The PDK used here is IHP SG13G2 with a modified .lib file: the timing, capacitance and power values were changed, while the .lef, .gds and wire RC files are unchanged. All results below are for the modified .lib, and differ from what the original PDK gives.

--- config.mk ---
export PLATFORM = ihp-sg13g2
export DESIGN_NAME = display_arbiter
export DESIGN_NICKNAME = d
export VERILOG_FILES = /design/src/rtl/display_arbiter.sv
export SDC_FILE = /design/constraint.sdc
export NUM_CORES = 1
export LEC_CHECK = 0
export BUFFER_PORTS_ARGS = -buffer_cell sg13g2_buf_2
export CORE_MARGIN = 24
export CORE_UTILIZATION = 39
export DETAILED_ROUTE_END_ITERATION = 10
export GPL_ROUTABILITY_DRIVEN = 0
export GPL_TIMING_DRIVEN = 0
export LIB_FILES = /design/modified/sg13g2_stdcell_typ_1p20V_25C.lib
export PLACE_DENSITY_LB_ADDON = 0.05
export RECOVER_POWER = 25
export SYNTH_ARGS = -nofsm -noshare
export SYNTH_HDL_FRONTEND = slang
export SYNTH_SLANG_ARGS = --single-unit
--- constraint.sdc ---
create_clock -name clk -period 4.7 [get_ports clk]
set_input_delay 0.94 -clock clk [delete_from_list [all_inputs] [get_ports clk]]
set_output_delay 0.94 -clock clk [all_outputs]
set_load 0.05 [all_outputs]
--- src/rtl/display_arbiter.sv ---
// Round-robin owner arbitration of the shared 4-digit display
// with a minimum hold time before a waiting requester can preempt.
module display_arbiter #(
  parameter  int NUM_REQ     = 4,
  parameter  int HOLD_CYCLES = 1000,
  localparam int CNT_W       = $clog2(HOLD_CYCLES + 1)
) (
  input  logic                   clk,
  input  logic                   reset,
  input  logic [NUM_REQ-1:0]     req,
  input  logic [16*NUM_REQ-1:0]  data,
  output logic [NUM_REQ-1:0]     grant,
  output logic [15:0]            disp_val,
  output logic                   disp_blank,
  output logic [2:0]             owner_id
);

  typedef enum logic {
    S_IDLE,
    S_OWNED
  } state_t;

  localparam logic [CNT_W-1:0] HOLD_LD = CNT_W'(HOLD_CYCLES - 1);
  localparam logic [2:0]       LAST    = 3'(NUM_REQ - 1);
  localparam logic [NUM_REQ-1:0] ONE   = NUM_REQ'(1);

  state_t             r_state, w_state_d;
  logic [NUM_REQ-1:0] r_grant, w_grant_d;
  logic [15:0]        r_val, w_val_d;
  logic               r_blank, w_blank_d;
  logic [2:0]         r_owner, w_owner_d;
  logic [2:0]         r_rr, w_rr_d;
  logic [CNT_W-1:0]   r_hold, w_hold_d;

  logic               w_own_req;
  logic               w_others;
  logic               w_expire;
  logic [2:0]         w_nxt_start;
  logic [2:0]         w_win_rr;
  logic [2:0]         w_win_nx;
  logic [15:0]        w_own_data;
  logic [15:0]        w_rr_data;
  logic [15:0]        w_nx_data;

  // Winner is the set request at the smallest circular distance from s.
  function automatic logic [2:0] f_pick(
    input logic [NUM_REQ-1:0] r,
    input logic [2:0]         s
  );
    int best;
    int d;
    f_pick = 3'd0;
    best   = NUM_REQ;
    for (int i = 0; i < NUM_REQ; i++) begin
      d = (i + NUM_REQ - int'(s)) % NUM_REQ;
      if (r[i] && d < best) begin
        best   = d;
        f_pick = 3'(i);
      end
    end
  endfunction

  function automatic logic [15:0] f_sel(
    input logic [16*NUM_REQ-1:0] d,
    input logic [2:0]            idx
  );
    f_sel = 16'h0000;
    for (int i = 0; i < NUM_REQ; i++) begin
      if (idx == 3'(i)) f_sel = d[16*i +: 16];
    end
  endfunction

  assign w_own_req   = |(req & r_grant);
  assign w_others    = |(req & ~r_grant);
  assign w_expire    = (r_hold == '0) && w_others;
  assign w_nxt_start = (r_owner == LAST) ? 3'd0 : r_owner + 3'd1;
  assign w_win_rr    = f_pick(req, r_rr);
  assign w_win_nx    = f_pick(req, w_nxt_start);
  assign w_own_data  = f_sel(data, r_owner);
  assign w_rr_data   = f_sel(data, w_win_rr);
  assign w_nx_data   = f_sel(data, w_win_nx);

  always_comb begin
    w_state_d = r_state;
    w_grant_d = r_grant;
    w_val_d   = r_val;
    w_blank_d = r_blank;
    w_owner_d = r_owner;
    w_rr_d    = r_rr;
    w_hold_d  = r_hold;
    unique case (r_state)
      S_IDLE: begin
        if (|req) begin
          w_state_d = S_OWNED;
          w_grant_d = ONE << w_win_rr;
          w_owner_d = w_win_rr;
          w_val_d   = w_rr_data;
          w_blank_d = 1'b0;
          w_hold_d  = HOLD_LD;
        end
      end
      S_OWNED: begin
        unique case (1'b1)
          !w_own_req: begin
            w_rr_d = w_nxt_start;
            if (w_others) begin
              w_grant_d = ONE << w_win_nx;
              w_owner_d = w_win_nx;
              w_val_d   = w_nx_data;
              w_hold_d  = HOLD_LD;
            end else begin
              w_state_d = S_IDLE;
              w_grant_d = '0;
              w_owner_d = 3'd0;
              w_blank_d = 1'b1;
            end
          end
          w_own_req && w_expire: begin
            w_rr_d    = w_nxt_start;
            w_grant_d = ONE << w_win_nx;
            w_owner_d = w_win_nx;
            w_val_d   = w_nx_data;
            w_hold_d  = HOLD_LD;
          end
          default: begin
            w_val_d = w_own_data;
            if (r_hold != '0) w_hold_d = r_hold - CNT_W'(1);
          end
        endcase
      end
    endcase
  end

  always_ff @(posedge clk or negedge reset) begin
    if (!reset) begin
      r_state <= S_IDLE;
      r_grant <= '0;
      r_val   <= 16'h0000;
      r_blank <= 1'b1;
      r_owner <= 3'd0;
      r_rr    <= 3'd0;
      r_hold  <= '0;
    end else begin
      r_state <= w_state_d;
      r_grant <= w_grant_d;
      r_val   <= w_val_d;
      r_blank <= w_blank_d;
      r_owner <= w_owner_d;
      r_rr    <= w_rr_d;
      r_hold  <= w_hold_d;
    end
  end

  assign grant      = r_grant;
  assign disp_val   = r_val;
  assign disp_blank = r_blank;
  assign owner_id   = r_owner;

endmodule

--- ihp-sg13g2_excerpts/config.mk ---
# Some lines of ihp-sg13g2/config.mk
# A value set with ?= is a default, which the design's own settings replace.
export DONT_USE_CELLS += \
sg13g2_lgcp_1 \
sg13g2_sighold \
sg13g2_slgcp_1 \
sg13g2_dfrbp_2
export CORE_MARGIN ?= 17.5
export PLACE_DENSITY ?= 0.65
export MIN_ROUTING_LAYER    ?= Metal2
export MAX_ROUTING_LAYER    ?= Metal5
--- ihp-sg13g2_excerpts/tech.lef ---
# Some lines of ihp-sg13g2/lef/sg13g2_tech.lef
LAYER Metal1
  TYPE ROUTING ;
  DIRECTION HORIZONTAL ;
  PITCH 0.42 ;
  WIDTH 0.16 ;
END Metal1
LAYER Metal2
  TYPE ROUTING ;
  DIRECTION VERTICAL ;
  PITCH 0.48 ;
  WIDTH 0.20 ;
END Metal2
LAYER Metal3
  TYPE ROUTING ;
  DIRECTION HORIZONTAL ;
  PITCH 0.42 ;
  WIDTH 0.20 ;
END Metal3
LAYER Metal4
  TYPE ROUTING ;
  DIRECTION VERTICAL ;
  PITCH 0.48 ;
  WIDTH 0.20 ;
END Metal4
LAYER Metal5
  TYPE ROUTING ;
  DIRECTION HORIZONTAL ;
  PITCH 0.42 ;
  WIDTH 0.20 ;
END Metal5
# Some lines of ihp-sg13g2/lef/sg13g2_stdcell.lef
SITE CoreSite
  CLASS CORE ;
  SIZE 0.48 BY 3.78 ;
END CoreSite
--- ihp-sg13g2_excerpts/setRC.tcl ---
# Some lines of ihp-sg13g2/setRC.tcl
# kohm/um and pF/um, for estimates until the routed wires are extracted.
set_layer_rc -layer Metal2 -resistance 2.53519E-03 -capacitance 1.69121E-04
set_layer_rc -layer Metal3 -resistance 1.54329E-03 -capacitance 1.82832E-04
set_layer_rc -layer Metal4 -resistance 6.31424E-04 -capacitance 1.66454E-04
set_layer_rc -layer Metal5 -resistance 6.84051E-04 -capacitance 8.57431E-05
set_wire_rc -signal -resistance 2.07259E-03 -capacitance 1.73072E-04
set_wire_rc -clock -resistance 2.48603E-03 -capacitance 1.44812E-04
--- ihp-sg13g2_excerpts/modified/cells.lib ---
/* Modified .lib (not the original IHP SG13G2 values) */
/* An excerpt, not the whole library; the values are the modified ones that the flow read. Cells:
   for some kinds of gate, the type with the most instances after synthesis of run 1. It also covers
   part of the worst setup path after layout of run 1. Delay tables are given for some arcs of that
   path, cut to the rows and columns near its slews and loads. Of an arc's conditions, only those
   that set its delay on the path are kept. The other tables are samples, cut to their first index
   points. Everything else is left out. */
/* /design/modified/sg13g2_stdcell_typ_1p20V_25C.lib (modified) */
library (sg13g2_stdcell_typ_1p20V_25C) {
  delay_model : table_lookup;
  capacitive_load_unit (1,pf);
  leakage_power_unit : "1pW";
  time_unit : "1ns";
  voltage_unit : "1V";
  nom_voltage : 1.2;
  power_lut_template (POWER_7x7ds1) {
    variable_1 : input_transition_time;
    variable_2 : total_output_net_capacitance;
  }
  lu_table_template (TIMING_DELAY_7x7ds1) {
    variable_1 : input_net_transition;
    variable_2 : total_output_net_capacitance;
  }
  power_lut_template (passive_POWER_7x1ds1) {
    variable_1 : input_transition_time;
  }
  cell (sg13g2_a21o_1) {
    area : 12.7008;
    pin (X) {
      direction : "output";
      function : "((A1*A2)+B1)";
      timing () {
        related_pin : "B1";
        timing_sense : positive_unate;
        timing_type : combinational;
        when : "(A1 * !A2)";
        cell_rise (TIMING_DELAY_7x7ds1) {
          index_1 ("0.174, 0.3294");
          index_2 ("0.001, 0.0234, 0.039");
          values ( \
            "0.165546, 0.272924, 0.339365", \
            "0.210915, 0.325569, 0.391916" \
          );
        }
      }
    }
    pin (A1) {
      direction : "input";
      capacitance : 0.0033698;
    }
    pin (A2) {
      direction : "input";
      capacitance : 0.0034811;
    }
    pin (B1) {
      direction : "input";
      capacitance : 0.00326322;
    }
  }
  cell (sg13g2_a22oi_1) {
    area : 10.8486;
    cell_leakage_power : 65.2665;
    pin (Y) {
      direction : "output";
      function : "!((A1*A2)+(B1*B2))";
      internal_power () {
        related_pin : "B2";
        rise_power (POWER_7x7ds1) {
          index_1 ("0.0186, 0.0966");
          index_2 ("0.001, 0.0234, 0.039");
          values ( \
            "0.00309867, 0.00339127, 0.00337714", \
            "0.00278157, 0.0031205, 0.00319285" \
          );
        }
      }
    }
    pin (A1) {
      direction : "input";
      capacitance : 0.00384848;
    }
    pin (A2) {
      direction : "input";
      capacitance : 0.00383866;
    }
    pin (B1) {
      direction : "input";
      capacitance : 0.00376696;
    }
    pin (B2) {
      direction : "input";
      capacitance : 0.00373908;
    }
  }
  cell (sg13g2_and2_1) {
    area : 9.072;
    pin (X) {
      direction : "output";
      function : "(A*B)";
      timing () {
        related_pin : "B";
        timing_sense : positive_unate;
        timing_type : combinational;
        cell_fall (TIMING_DELAY_7x7ds1) {
          index_1 ("0.174, 0.3294");
          index_2 ("0.001, 0.0234");
          values ( \
            "0.146243, 0.217632", \
            "0.186597, 0.262194" \
          );
        }
      }
    }
    pin (A) {
      direction : "input";
      capacitance : 0.00269511;
    }
    pin (B) {
      direction : "input";
      capacitance : 0.00268829;
    }
  }
  cell (sg13g2_and3_1) {
    area : 12.7008;
    cell_leakage_power : 90.9304;
    pin (X) {
      direction : "output";
      function : "(A*B*C)";
    }
    pin (A) {
      direction : "input";
      capacitance : 0.00268786;
    }
    pin (B) {
      direction : "input";
      capacitance : 0.00266527;
    }
    pin (C) {
      direction : "input";
      capacitance : 0.00267383;
    }
  }
  cell (sg13g2_buf_1) {
    area : 7.2576;
    pin (X) {
      direction : "output";
      function : "A";
      timing () {
        related_pin : "A";
        timing_sense : positive_unate;
        timing_type : combinational;
        cell_rise (TIMING_DELAY_7x7ds1) {
          index_1 ("0.0186, 0.0966, 0.174");
          index_2 ("0.039, 0.0648, 0.108, 0.18");
          values ( \
            "0.200203, 0.290832, 0.442221, 0.694535", \
            "0.243023, 0.333509, 0.48513, 0.737322", \
            "0.270072, 0.360712, 0.51213, 0.764703" \
          );
        }
        cell_fall (TIMING_DELAY_7x7ds1) {
          index_1 ("0.0186, 0.0966");
          index_2 ("0.039, 0.0648, 0.108");
          values ( \
            "0.179895, 0.252212, 0.373144", \
            "0.223127, 0.295502, 0.416449" \
          );
        }
      }
    }
    pin (A) {
      direction : "input";
      capacitance : 0.00289714;
    }
  }
  cell (sg13g2_buf_2) {
    area : 9.072;
    cell_leakage_power : 76.2489;
    pin (X) {
      direction : "output";
      function : "A";
    }
    pin (A) {
      direction : "input";
      capacitance : 0.00335265;
    }
  }
  cell (sg13g2_buf_8) {
    area : 23.5872;
    pin (X) {
      direction : "output";
      function : "A";
      timing () {
        related_pin : "A";
        timing_sense : positive_unate;
        timing_type : combinational;
        cell_fall (TIMING_DELAY_7x7ds1) {
          index_1 ("0.0186, 0.0966, 0.174");
          index_2 ("0.001, 0.1872");
          values ( \
            "0.0794314, 0.162016", \
            "0.126249, 0.210358", \
            "0.157421, 0.244256" \
          );
        }
      }
    }
    pin (A) {
      direction : "input";
      capacitance : 0.0109642;
    }
  }
  cell (sg13g2_dfrbpq_1) {
    area : 48.9888;
    cell_leakage_power : 275.679;
    pin (Q) {
      direction : "output";
      function : "IQ";
      timing () {
        related_pin : "CLK";
        timing_sense : non_unate;
        timing_type : rising_edge;
        cell_rise (TIMING_DELAY_7x7ds1) {
          index_1 ("0.0186, 0.0966");
          index_2 ("0.001, 0.0234");
          values ( \
            "0.218837, 0.310178", \
            "0.271436, 0.363583" \
          );
        }
      }
    }
    pin (CLK) {
      direction : "input";
      capacitance : 0.00337901;
      internal_power () {
        rise_power (passive_POWER_7x1ds1) {
          index_1 ("0.0186, 0.0966, 0.174");
          values ( \
            "0.0192214, 0.0185493, 0.0185952" \
          );
        }
      }
    }
    pin (D) {
      direction : "input";
      capacitance : 0.00173194;
    }
    pin (RESET_B) {
      direction : "input";
      capacitance : 0.00620573;
    }
    ff (IQ,IQN) {
      clear : "RESET_B'";
      clocked_on : "CLK";
      next_state : "D";
    }
  }
  cell (sg13g2_inv_1) {
    area : 5.4432;
    cell_leakage_power : 51.0326;
    pin (Y) {
      direction : "output";
      function : "!(A)";
      timing () {
        related_pin : "A";
        timing_sense : negative_unate;
        timing_type : combinational;
        cell_rise (TIMING_DELAY_7x7ds1) {
          index_1 ("0.0186, 0.0966");
          index_2 ("0.001, 0.0234");
          values ( \
            "0.0269398, 0.111215", \
            "0.0521818, 0.166866" \
          );
        }
      }
    }
    pin (A) {
      direction : "input";
      capacitance : 0.00326889;
    }
  }
  cell (sg13g2_mux4_1) {
    area : 38.1024;
    cell_leakage_power : 362.681;
    pin (X) {
      direction : "output";
      function : "(A0*(!S0*!S1))+(A1*(S0*!S1))+(A2*(!S0*S1))+(A3*(S0*S1))";
      timing () {
        related_pin : "A0";
        timing_sense : positive_unate;
        timing_type : combinational;
        cell_rise (TIMING_DELAY_7x7ds1) {
          index_1 ("0.0186, 0.0966, 0.174");
          index_2 ("0.001, 0.0234, 0.039");
          values ( \
            "0.225489, 0.356167, 0.429913", \
            "0.279531, 0.410431, 0.484205", \
            "0.324725, 0.45718, 0.530988" \
          );
        }
      }
      internal_power () {
        related_pin : "S1";
        rise_power (POWER_7x7ds1) {
          index_1 ("0.0186, 0.0966");
          index_2 ("0.001, 0.0234");
          values ( \
            "0.00818012, 0.00850924", \
            "0.00850286, 0.0089015" \
          );
        }
      }
    }
    pin (A0) {
      direction : "input";
      capacitance : 0.00389536;
    }
    pin (A1) {
      direction : "input";
      capacitance : 0.00386364;
    }
    pin (A2) {
      direction : "input";
      capacitance : 0.00389347;
    }
    pin (A3) {
      direction : "input";
      capacitance : 0.00397993;
    }
    pin (S0) {
      direction : "input";
      capacitance : 0.0115483;
    }
    pin (S1) {
      direction : "input";
      capacitance : 0.00702527;
    }
  }
  cell (sg13g2_nand2_1) {
    area : 7.2576;
    cell_leakage_power : 63.3716;
    pin (Y) {
      direction : "output";
      function : "!(A*B)";
    }
    pin (A) {
      direction : "input";
      capacitance : 0.00317452;
    }
    pin (B) {
      direction : "input";
      capacitance : 0.00327593;
    }
  }
  cell (sg13g2_nand2b_2) {
    area : 14.5152;
    pin (Y) {
      direction : "output";
      function : "!(!A_N*B)";
      timing () {
        related_pin : "B";
        timing_sense : negative_unate;
        timing_type : combinational;
        cell_rise (TIMING_DELAY_7x7ds1) {
          index_1 ("0.0966, 0.174, 0.3294");
          index_2 ("0.001, 0.0468");
          values ( \
            "0.0429196, 0.143448", \
            "0.0528664, 0.180711", \
            "0.0647209, 0.238785" \
          );
        }
      }
    }
    pin (A_N) {
      direction : "input";
      capacitance : 0.00241965;
    }
    pin (B) {
      direction : "input";
      capacitance : 0.00617723;
    }
  }
  cell (sg13g2_nand4_1) {
    area : 10.8864;
    pin (Y) {
      direction : "output";
      function : "!(A*B*C*D)";
      timing () {
        related_pin : "D";
        timing_sense : negative_unate;
        timing_type : combinational;
        cell_fall (TIMING_DELAY_7x7ds1) {
          index_1 ("0.0186, 0.0966");
          index_2 ("0.001, 0.0234");
          values ( \
            "0.0920815, 0.289588", \
            "0.120761, 0.321883" \
          );
        }
      }
    }
    pin (A) {
      direction : "input";
      capacitance : 0.00315813;
    }
    pin (B) {
      direction : "input";
      capacitance : 0.00331137;
    }
    pin (C) {
      direction : "input";
      capacitance : 0.00333198;
    }
    pin (D) {
      direction : "input";
      capacitance : 0.00329927;
    }
  }
  cell (sg13g2_nor2b_1) {
    area : 9.072;
    cell_leakage_power : 97.6935;
    pin (Y) {
      direction : "output";
      function : "!(A+!B_N)";
      timing () {
        related_pin : "A";
        timing_sense : negative_unate;
        timing_type : combinational;
        cell_rise (TIMING_DELAY_7x7ds1) {
          index_1 ("0.0186, 0.0966, 0.174");
          index_2 ("0.001, 0.0234");
          values ( \
            "0.0402671, 0.19162", \
            "0.0664097, 0.23183", \
            "0.0805026, 0.269954" \
          );
        }
      }
    }
    pin (A) {
      direction : "input";
      capacitance : 0.00365435;
    }
    pin (B_N) {
      direction : "input";
      capacitance : 0.00283241;
    }
  }
  cell (sg13g2_o21ai_1) {
    area : 9.072;
    cell_leakage_power : 97.5128;
    pin (Y) {
      direction : "output";
      function : "!((A1+A2)*B1)";
      timing () {
        related_pin : "A1";
        timing_sense : negative_unate;
        timing_type : combinational;
        cell_rise (TIMING_DELAY_7x7ds1) {
          index_1 ("0.0186, 0.0966");
          index_2 ("0.001, 0.0234, 0.039");
          values ( \
            "0.0842203, 0.28177, 0.41704", \
            "0.120139, 0.3226, 0.458227" \
          );
        }
      }
    }
    pin (A1) {
      direction : "input";
      capacitance : 0.00411329;
    }
    pin (A2) {
      direction : "input";
      capacitance : 0.00407553;
    }
    pin (B1) {
      direction : "input";
      capacitance : 0.00391575;
    }
  }
  cell (sg13g2_or2_1) {
    area : 9.072;
    cell_leakage_power : 87.3202;
    pin (X) {
      direction : "output";
      function : "(A+B)";
      timing () {
        related_pin : "A";
        timing_sense : positive_unate;
        timing_type : combinational;
        cell_rise (TIMING_DELAY_7x7ds1) {
          index_1 ("0.0186, 0.0966, 0.174");
          index_2 ("0.001, 0.0234");
          values ( \
            "0.0800407, 0.173724", \
            "0.132813, 0.22724", \
            "0.166846, 0.262507" \
          );
        }
      }
    }
    pin (A) {
      direction : "input";
      capacitance : 0.00281437;
    }
    pin (B) {
      direction : "input";
      capacitance : 0.00261872;
    }
  }
  cell (sg13g2_tielo) {
    area : 7.2576;
    cell_leakage_power : 53.2202;
    pin (L_LO) {
      direction : "output";
      function : "0";
    }
  }
}
The following results are with the modified .lib, not the original.
Use of the excerpt's cells after synthesis of run 1:

Instances and area
* a22oi_1: count 55, area 596.7 um^2
* inv_1: count 41, area 223.2 um^2
* o21ai_1: count 38, area 344.7 um^2
* dfrbpq_1: count 36, area 1763.6 um^2
* nand2_1: count 30, area 217.7 um^2
* a21o_1: count 27, area 342.9 um^2
* nor2b_1: count 23, area 208.7 um^2
* buf_2: count 20, area 181.4 um^2
* and3_1: count 17, area 215.9 um^2
* mux4_1: count 16, area 609.6 um^2
* buf_8: count 10, area 235.9 um^2
* buf_1: count 8, area 58.1 um^2
* and2_1: count 5, area 45.4 um^2
* or2_1: count 4, area 36.3 um^2
* nand2b_2: count 2, area 29.0 um^2
* nand4_1: count 1, area 10.9 um^2
* tielo: count 1, area 7.3 um^2
* other types (14): count 97, area 1108.6 um^2
* all cells: count 431, area 6235.8 um^2

Cell delays on the worst setup path of the routed design of run 1:

With extracted wires. A load is pins plus wire; the timer also models wire resistance, so a delay can differ from the table's value at that load.

* path type: in2reg
* input arrival: 0.9400 ns

Arc by arc
* buf_8: arc A->X, edges fall->fall, wire delay to the input 0.0002 ns, slew at the input 0.0004 ns, fanout 3, output load 0.0194 pF, cell delay 0.0766 ns
* buf_1: arc A->X, edges fall->fall, wire delay to the input 0.0002 ns, slew at the input 0.0276 ns, fanout 8, output load 0.0486 pF, cell delay 0.2112 ns
* nand2b_2: arc B->Y, edges fall->rise, wire delay to the input 0.0006 ns, slew at the input 0.1948 ns, fanout 1, output load 0.0067 pF, cell delay 0.0712 ns
* nand4_1: arc D->Y, edges rise->fall, wire delay to the input 0.0001 ns, slew at the input 0.0588 ns, fanout 3, output load 0.0172 pF, cell delay 0.2504 ns
* and2_1: arc B->X, edges fall->fall, wire delay to the input 0.0002 ns, slew at the input 0.2394 ns, fanout 1, output load 0.0055 pF, cell delay 0.1780 ns
* buf_4: arc A->X, edges fall->fall, wire delay to the input 0.0000 ns, slew at the input 0.0410 ns, fanout 8, output load 0.0447 pF, cell delay 0.1305 ns
* a22oi_1: arc B1->Y, edges fall->rise, wire delay to the input 0.0002 ns, slew at the input 0.0603 ns, fanout 2, output load 0.0214 pF, cell delay 0.3007 ns
* buf_8: arc A->X, edges rise->rise, wire delay to the input 0.0003 ns, slew at the input 0.3222 ns, fanout 3, output load 0.0247 pF, cell delay 0.2045 ns
* buf_1: arc A->X, edges rise->rise, wire delay to the input 0.0003 ns, slew at the input 0.0495 ns, fanout 8, output load 0.0670 pF, cell delay 0.3144 ns
* buf_8: arc A->X, edges rise->rise, wire delay to the input 0.0001 ns, slew at the input 0.3481 ns, fanout 3, output load 0.0221 pF, cell delay 0.2090 ns
* buf_1: arc A->X, edges rise->rise, wire delay to the input 0.0002 ns, slew at the input 0.0496 ns, fanout 8, output load 0.0546 pF, cell delay 0.2713 ns
* a21o_1: arc B1->X, edges rise->rise, wire delay to the input 0.0010 ns, slew at the input 0.2854 ns, fanout 1, output load 0.0091 pF, cell delay 0.2386 ns
* a22oi_1: arc B2->Y, edges rise->fall, wire delay to the input 0.0001 ns, slew at the input 0.0854 ns, fanout 1, output load 0.0036 pF, cell delay 0.1049 ns

* arrival time: 3.5049 ns
* required time: 4.8148 ns
* setup slack: 1.3100 ns

The following results are with the modified .lib, not the original.
==> impl_metrics.py, run 1 <==
metrics = {
    "timing": {
        "min_period_ns": 3.39,
        "drv_fanout": 0,
        "rsz0062_at_grt": "no",
        "drv_slew": 0,
        "period_share_pct": 72.1,
        "hold_violations": 0,
        "tns_ns": 0,
        "slew_headroom_pct": 73.0,
        "tightest_slew_ns": 0.676,
        "fmax_mhz": 295,
        "setup_violations": 0,
        "finalHoldWorstSlack_ns": 0.434,
        "skew_ns": 0.0216,
    },
    "setup_path": {
        "critPathSlowestCell": "buf_1",
        "critPathMaxStageDelay_ns": 0.31,
        "crit_arrival_ns": 3.50,
        "worstPathMaxFanout": 8,
        "crit_type": "input port to register",
        "critPathLaunchType": "input port",
        "required_ns": 4.81,
        "end_kind": "register",
        "crit_chain": "buf_8 -> buf_1 -> nand2b_2 -> nand4_1 -> and2_1 -> buf_4 -> a22oi_1 -> buf_8 -> buf_1 -> buf_8 -> buf_1 -> a21o_1 -> a22oi_1",
    },
    "yosys": {
        "yosys_register_bits": 36,
        "netlist_top_cells_area": "dfrbpq_1 28%, mux4_1 9.8%, a22oi_1 9.6%",
        "synth_ff_type": "dfrbpq_1",
        "synth_most_common_cell": "a22oi_1",
        "synth_top_area_share_pct": 28.3,
        "synth_cell_types": 31,
        "synth_common_cells": "55 x a22oi_1, 41 x inv_1, 38 x o21ai_1, 36 x dfrbpq_1, 30 x nand2_1",
        "postSynthCellCount": 431,
        "syn_area_um2": 6240,
        "yosysSeqAreaShare_pct": 28.3,
        "ys_warn_count": 1,
        "synth_top_area_cell": "dfrbpq_1",
        "post_synth.cell_area_avg_um2": 14.5,
        "syn_nets": 501,
    },
    "cts": {
        "numCtsBuffers": 9,
        "cts_buffer_depth": 2,
        "numClockSinks": 36,
        "tritoncts": "built",
        "holdBufCountCts": 0,
        "clkLatencyLatePin_ns": 0.33,
        "clkTransAtPathRegs_ns": 0.06,
        "cts_max_level": 3,
        "postCtsSetupRepairBufs": 0,
        "cts_resized": 0,
        "root_buffer": "buf_4",
    },
    "die": {
        "tapCellCount": 0,
        "fp.dieH_um": 174,
        "io_pins": 94,
        "dieArea_um2": 30400,
        "initial_utilization_pct": 40.9,
        "rows": 32,
        "die_x_um": 174,
        "core-area_um2": 15300,
    },
    "final_layout": {
        "fin_util_pct": 49.0,
        "final_layout_size_suffix_gt1_share_pct": 25.7,
        "regArea_um2": 1760,
        "area_growth_pct": 19.8,
        "nFillCells": 943,
        "multi_input_area_um2": 3700,
        "design_area_um2": 7480,
        "antenna_cells": 0,
        "nets": 637,
    },
    "power_and_ir_drop": {
        "power.density_nw_per_um2": 351,
        "ir_worst_vdd_mv": 6.50,
        "power_leakage_nw": 445,
        "p_total_mw": 2.62,
    },
    "route": {
        "antenna_left": 0,
        "via_per_inst": 6.96,
        "dr.first_iter.drc_count": 303,
        "drc": 0,
        "drtPass1Iterations": 5,
        "drt_wl_total_um": 19900,
        "metal4WireLength_um": 1280,
        "wl_metal3_um": 9370,
        "vias": 3961,
        "routedWlPerCell_um": 34.9,
        "wl_metal2_um": 9220,
    },
    "global_route": {
        "grt_max_degree": 9,
        "grt_pass1_vias": 4068,
        "grt_overflow": 0,
        "grt.total_usage_pct": 8.62,
        "antenna_found_initial": 0,
        "grt_pass1_wl_um": 29500,
    },
    "placement": {
        "portBuffers": 91,
        "dpl_cell_area_um2": 7310,
        "dp_hpwl_um": 15500,
    },
    "job": {
        "drv_cap": 0,
    },
    "run_status": {
        "outcome": "finished clean",
    },
    "worst_hold_path": {
        "hp-class": "register to register",
    },
}
[worst max-delay path: cells and delay by family]
family          cells  cell delay, ns
compound gates      3            0.64
buf+inv             7            1.41
simple gates        3            0.50
[placed cells by master (no fill, tap or decap), types with 4 or more instances in the layout]
master and instances:
a221oi_1 18, buf_1 43, a21o_1 27, and3_1 17, mux4_1 16, nor2b_1 23
nand3_1 4, nor2_1 7, and2_1 5, dfrbpq_1 36, o21ai_1 38, mux2_1 9
buf_4 13, nand2_1 30, a22oi_1 55, or2_1 4, a21oi_2 5, buf_8 10
nor3_1 21, nand2b_1 12, a21oi_1 11, inv_1 41, buf_2 114
[logic make-up after synthesis]
family,synth area share [%]
muxes,12.4
and+or+nand+nor,19.4
buffers and inverters,12.2
DFF,28.3
AOI/OAI and AO/OA,27.6
other,0.116
[area by class of cell]
type / count / share of cell area (%)
timing repair buffer: 125 / 14.3
clock buffer: 13 / 2.23
inverter: 42 / 3.08
tie: 1 / 0.0971
buffer: 42 / 7.14
sequential: 36 / 23.6
multi-input combinational: 310 / 49.5
[state kept, by name (all words and copies together) (netlist names)]
signal / count
r_rr: 2
grant: 4
r_state: 1
disp_blank: 1
owner_id: 2
disp_val: 16
r_hold: 10
[path summary, 6_finish.rpt]
check	from	end	slack [ns]	cells after the start
max	req[2]	disp_val[6]	1.31	13
min	disp_blank	disp_blank	0.43	2
max reg2reg	owner_id[0]	disp_val[6]	1.67	11
min reg2reg	disp_blank	disp_blank	0.43	2
max in group asynchronous	reset	r_hold[6]	2.51	4
min in group asynchronous	reset	disp_val[3]	1.28	2
[stage by stage]
step           worst slack [ns]  std cells
2_1_floorplan              2.17        431
3_3_place_gp               1.70        522
3_5_place_dp              0.987        556
4_1_cts                    1.32        569
5_1_grt                    1.15        569
6_report                   1.31        569
[layer usage]
metal,part of all wire (%),vias up,global-route usage [%]
Metal3,47,182,14.2
Metal5,0,-,0
Metal2,46,1882,20.3
Metal4,6.4,0,0.695
Metal1,-,1897,-
[report_power, final]
part	internal, mW	switching (mW)
clock	0.142	0.0951
sequential	0.991	0.0536
combinational	0.652	0.690
total	1.79	0.839
Note: power is estimated with default switching activity, not from simulation.
==> inputs of run 2 (changes only) <==
==> constraint.sdc (replaced) <==
create_clock -name clk -period 2.8 [get_ports clk]
set_input_delay 0.56 -clock clk [delete_from_list [all_inputs] [get_ports clk]]
set_output_delay 0.56 -clock clk [all_outputs]
set_load 0.05 [all_outputs]
The following results are with the modified .lib, not the original.
==> impl_metrics.py, run 2 (same netlist as run 1, synthesis figures left out) <==
metrics = {
    "cts": {
        "numCtsBuffers": 9,
        "tritoncts": "built",
        "numClockSinks": 36,
        "clkTransAtPathRegs_ns": 0.06,
        "cts_max_level": 3,
        "root_buffer": "buf_4",
        "clkLatencyLatePin_ns": 0.33,
        "holdBufCountCts": 0,
        "cts_buffer_depth": 2,
    },
    "final_layout": {
        "final_layout_size_suffix_gt1_share_pct": 27.0,
        "mostFrequentLayoutCells": "122 x buf_2, 55 x a22oi_1, 41 x inv_1, 39 x buf_1, 38 x o21ai_1",
        "regArea_um2": 1760,
        "largest_reg_flops": 16,
        "antenna_cells": 0,
        "multi_input_area_um2": 3700,
        "layout.cells.non_filler": 574,
        "area_growth_pct": 20.8,
        "nets": 642,
        "fin_util_pct": 49.3,
        "nFillCells": 937,
        "final_common_cell": "buf_2",
        "design_area_um2": 7530,
    },
    "setup_path": {
        "required_ns": 2.94,
        "crit_type": "input port to register",
        "crit_chain": "buf_8 -> buf_1 -> nand2b_2 -> nand4_1 -> and2_1 -> buf_4 -> a22oi_1 -> buf_2 -> buf_8 -> buf_2 -> buf_8 -> buf_2 -> a21o_1 -> a22oi_1",
        "critPathLaunchType": "input port",
        "critPathSlowestCell": "nand4_1",
        "critPathMaxStageDelay_ns": 0.26,
        "worstPathMaxFanout": 8,
        "crit_arrival_ns": 2.81,
        "end_kind": "register",
    },
    "power_and_ir_drop": {
        "power.density_nw_per_um2": 588,
        "power_leakage_nw": 442,
        "p_total_mw": 4.43,
        "ir_worst_vdd_mv": 11.0,
    },
    "global_route": {
        "grt_pass1_wl_um": 29600,
        "grt_max_degree": 9,
        "antenna_found_initial": 0,
        "grt_pass1_vias": 4073,
        "grt_overflow": 0,
        "grt.total_usage_pct": 8.63,
    },
    "route": {
        "dr.first_iter.drc_count": 327,
        "drt_wl_total_um": 20000,
        "vias": 3942,
        "via_per_inst": 6.87,
        "drc": 0,
        "drtPass1Iterations": 5,
        "antenna_left": 0,
        "routedWlPerCell_um": 34.8,
    },
    "timing": {
        "min_period_ns": 2.68,
        "tightest_slew_ns": 0.455,
        "period_share_pct": 95.6,
        "skew_ns": 0.0180,
        "setup_violations": 0,
        "drv_slew": 0,
        "timing.final.ws_setup_ns": 0.123,
        "rsz0062_at_grt": "yes",
        "drv_fanout": 0,
        "hold_violations": 0,
        "fmax_mhz": 374,
        "slew_headroom_pct": 81.9,
    },
    "die": {
        "dieArea_um2": 30400,
        "tapCellCount": 0,
        "core-area_um2": 15300,
        "die_x_um": 174,
        "fp.dieH_um": 174,
        "io_pins": 94,
        "rows": 32,
        "initial_utilization_pct": 40.9,
    },
    "placement": {
        "dp_hpwl_um": 15500,
        "dpl.cell_count": 556,
        "dpl_cell_area_um2": 7310,
        "portBuffers": 91,
        "dp_slack_ns": -0.533,
    },
    "worst_hold_path": {
        "hp-class": "register to register",
    },
    "job": {
        "drv_cap": 0,
    },
    "run_status": {
        "outcome": "finished clean",
    },
}
[run 2: cell count changes in the layout (fill, tap and decap cells not counted), sizes merged]
cell,delta
buf,+5
[run 2: power by group]
part	internal (mW)	switching [mW]	total, mW
Clock	0.239	0.161	0.400
Sequential	1.66	0.0884	1.75
Combinational	1.12	1.16	2.28
[run 2: repair_timing]
item                                    CTS  global route
pin swaps                                 1             2
endpoints found under the setup margin   11            21
setup buffers                             1             4
gates resized for setup                   2             7
hold endpoints to repair                  0             0
[run 2: critical path: cells and delay by family]
family                 cells  cell delay, ns
buffers and inverters      8            1.29
AOI/OAI and AO/OA          3            0.45
and+or+nand+nor            3            0.51
[run 2: routing by layer]
metal | wire length, um | track usage (%)
Metal3 | 9300 | 14.2
Metal5 | 1 | 0
Metal2 | 9570 | 20.4
Metal4 | 1120 | 0.695
[run 2: layout make-up]
cell class,count,area share (%)
sequential,36,23.4
buffer,42,7.08
clock buffer,13,2.22
inverter,42,3.06
timing repair buffer,130,15.0
tie,1,0.0963
multi-input combinational,310,49.2
[run 2: stage by stage]
step / hold slack (ns) / setup TNS (ns)
CTS: 0.442 / 0
global placement: 0.423 / 0
floorplan: 0.394 / 0
global route: 0.458 / 0
finish: 0.441 / 0
detailed placement: 0.419 / -7.73
[run 2: worst paths after layout]
path                                start     endpoint  slack [ns]  depth (start not counted)
worst max register to register    r_state  disp_val[2]        0.25                         11
worst min register to register  r_hold[7]    r_hold[7]        0.44                          2
max in group asynchronous           reset    r_hold[7]        1.01                          4
worst max-delay path               req[2]  disp_val[6]        0.12                         14
min in group asynchronous           reset  disp_val[3]        0.93                          2
worst min-delay path            r_hold[7]    r_hold[7]        0.44                          2
==> inputs of run 3 (changes only) <==
--- a/config.mk
+++ b/config.mk
@@ -8,6 +8,7 @@
 export BUFFER_PORTS_ARGS = -buffer_cell sg13g2_buf_2
 export CORE_MARGIN = 24
 export CORE_UTILIZATION = 39
+export CTS_BUF_LIST = sg13g2_buf_4 sg13g2_buf_8 sg13g2_buf_16
 export DETAILED_ROUTE_END_ITERATION = 10
 export GPL_ROUTABILITY_DRIVEN = 0
 export GPL_TIMING_DRIVEN = 0
The following results are with the modified .lib, not the original.
==> impl_metrics.py, run 3 (same netlist as run 1, synthesis figures left out) <==
metrics = {
    "final_layout": {
        "layout.cells.non_filler": 574,
        "fin_util_pct": 49.2,
        "regArea_um2": 1760,
        "nFillCells": 939,
        "final_layout_size_suffix_gt1_share_pct": 26.3,
        "multi_input_area_um2": 3700,
        "final_common_cell": "buf_2",
        "nets": 642,
        "design_area_um2": 7520,
        "mostFrequentLayoutCells": "118 x buf_2, 55 x a22oi_1, 45 x inv_1, 39 x buf_1, 38 x o21ai_1",
        "area_growth_pct": 20.5,
        "antenna_cells": 0,
        "largest_reg_flops": 16,
    },
    "cts": {
        "cts_max_level": 3,
        "clkTransAtPathRegs_ns": 0.06,
        "holdBufCountCts": 0,
        "numClockSinks": 36,
        "numCtsBuffers": 9,
        "tritoncts": "built",
        "root_buffer": "buf_4",
        "cts_buffer_depth": 2,
        "clkLatencyLatePin_ns": 0.33,
    },
    "die": {
        "rows": 32,
        "initial_utilization_pct": 40.9,
        "io_pins": 94,
        "core-area_um2": 15300,
        "fp.dieH_um": 174,
        "die_x_um": 174,
        "tapCellCount": 0,
        "dieArea_um2": 30400,
    },
    "setup_path": {
        "worstPathMaxFanout": 8,
        "critPathMaxStageDelay_ns": 0.31,
        "critPathLaunchType": "input port",
        "critPathSlowestCell": "mux2_1",
        "end_kind": "register",
        "crit_family": "buffers and inverters",
        "crit_type": "input port to register",
        "required_ns": 2.96,
        "crit_chain": "buf_8 -> buf_1 -> nand2b_2 -> nand4_1 -> and2_1 -> buf_4 -> a22oi_1 -> buf_2 -> buf_8 -> buf_2 -> buf_8 -> buf_2 -> mux2_1",
        "crit_arrival_ns": 2.82,
        "cp.buffers_inverters": 8,
    },
    "timing": {
        "tns_ns": 0,
        "finalHoldWorstSlack_ns": 0.434,
        "min_period_ns": 2.67,
        "drv_fanout": 0,
        "skew_ns": 0.0194,
        "period_share_pct": 95.2,
        "rsz0062_at_grt": "yes",
        "timing.final.ws_setup_ns": 0.134,
        "setup_violations": 0,
        "drv_slew": 0,
        "tightest_slew_ns": 0.457,
        "hold_violations": 0,
        "slew_headroom_pct": 81.8,
        "fmax_mhz": 375,
    },
    "power_and_ir_drop": {
        "p_total_mw": 4.39,
        "power_leakage_nw": 442,
        "swShare_pct": 32.2,
        "switchingPower_mw": 1.42,
        "p_comb_share_pct": 51.9,
        "internal_power_mw": 2.98,
        "power.density_nw_per_um2": 585,
        "power_frac_clock_pct": 8.2,
        "p_seq_share_pct": 39.9,
        "ir_worst_vdd_mv": 11.0,
    },
    "placement": {
        "dp_hpwl_um": 15500,
        "portBuffers": 91,
        "dpl.cell_count": 556,
        "dpl_cell_area_um2": 7310,
        "dp_slack_ns": -0.533,
    },
    "route": {
        "dr.first_iter.drc_count": 383,
        "via_per_inst": 6.84,
        "antenna_left": 0,
        "vias": 3929,
        "drt_wl_total_um": 20000,
        "drc": 0,
        "drtPass1Iterations": 5,
        "routedWlPerCell_um": 34.8,
    },
    "global_route": {
        "grt_max_degree": 9,
        "use_metal2_pct": 20.4,
        "use_metal3_pct": 14.2,
        "grt_overflow": 0,
        "grt_pass1_wl_um": 29600,
        "antenna_found_initial": 0,
        "grt.total_usage_pct": 8.63,
        "grt_pass1_vias": 4075,
        "use_metal4_pct": 0.695,
        "busiest_layer": "Metal2",
    },
    "worst_hold_path": {
        "hp-class": "register to register",
    },
    "run_status": {
        "outcome": "finished clean",
    },
    "job": {
        "drv_cap": 0,
    },
}
run 3: timing repair:
action                     in CTS  in global routing
resized for setup               2                  7
pin swaps                       1                  2
setup endpoints to repair      11                 21
setup buffers                   1                  4
run 3: path summary, 6_finish.rpt:
check / from / end / slack [ns] / cells past startpoint
worst min-delay path: disp_blank / disp_blank / 0.43 / 2
max in group asynchronous: reset / r_hold[6] / 1.00 / 4
worst max-delay path: req[2] / r_rr[1] / 0.13 / 13
min in group asynchronous: reset / disp_val[3] / 0.93 / 2
worst min register to register: disp_blank / disp_blank / 0.43 / 2
worst max register to register: r_state / disp_val[1] / 0.25 / 11
run 3: worst reg2reg max path, stage delays in order, from the launching register on:
cell      delay (ns)
dfrbpq_1        0.25
buf_2           0.15
inv_1           0.09
buf_4           0.15
buf_1           0.28
and4_1          0.26
buf_2           0.20
buf_2           0.19
buf_1           0.28
a221oi_1        0.22
and3_1          0.15
a22oi_1         0.13
run 3: cell type report:
type	count	area share (%)
plain buffers	42	7.09
clock buffers	9	1.74
clock inverters	4	0.290
inverters	42	3.06
multi-input cells	310	49.3
flip-flops and latches	36	23.5
tie cells	1	0.0965
repair buffers	130	15.0
run 3: routing by layer:
metal / vias up / share of wire (%) / wire length [um]
Metal1: 1904 / - / -
Metal2: 1866 / 48 / 9630
Metal3: 157 / 47 / 9300
Metal4: 2 / 5.3 / 1050
Metal5: - / 0.025 / 5
run 3: power by group through the flow:
stage          combinational [mW]  clock (mW)  sequential [mW]
2_1_floorplan                1.37           0             2.00
3_3_place_gp                 2.13           0             1.77
3_5_place_dp                 2.24           0             1.77
4_1_cts                      2.26       0.365             1.75
5_1_grt                      2.42       0.388             1.77
6_report                     2.28       0.362             1.75
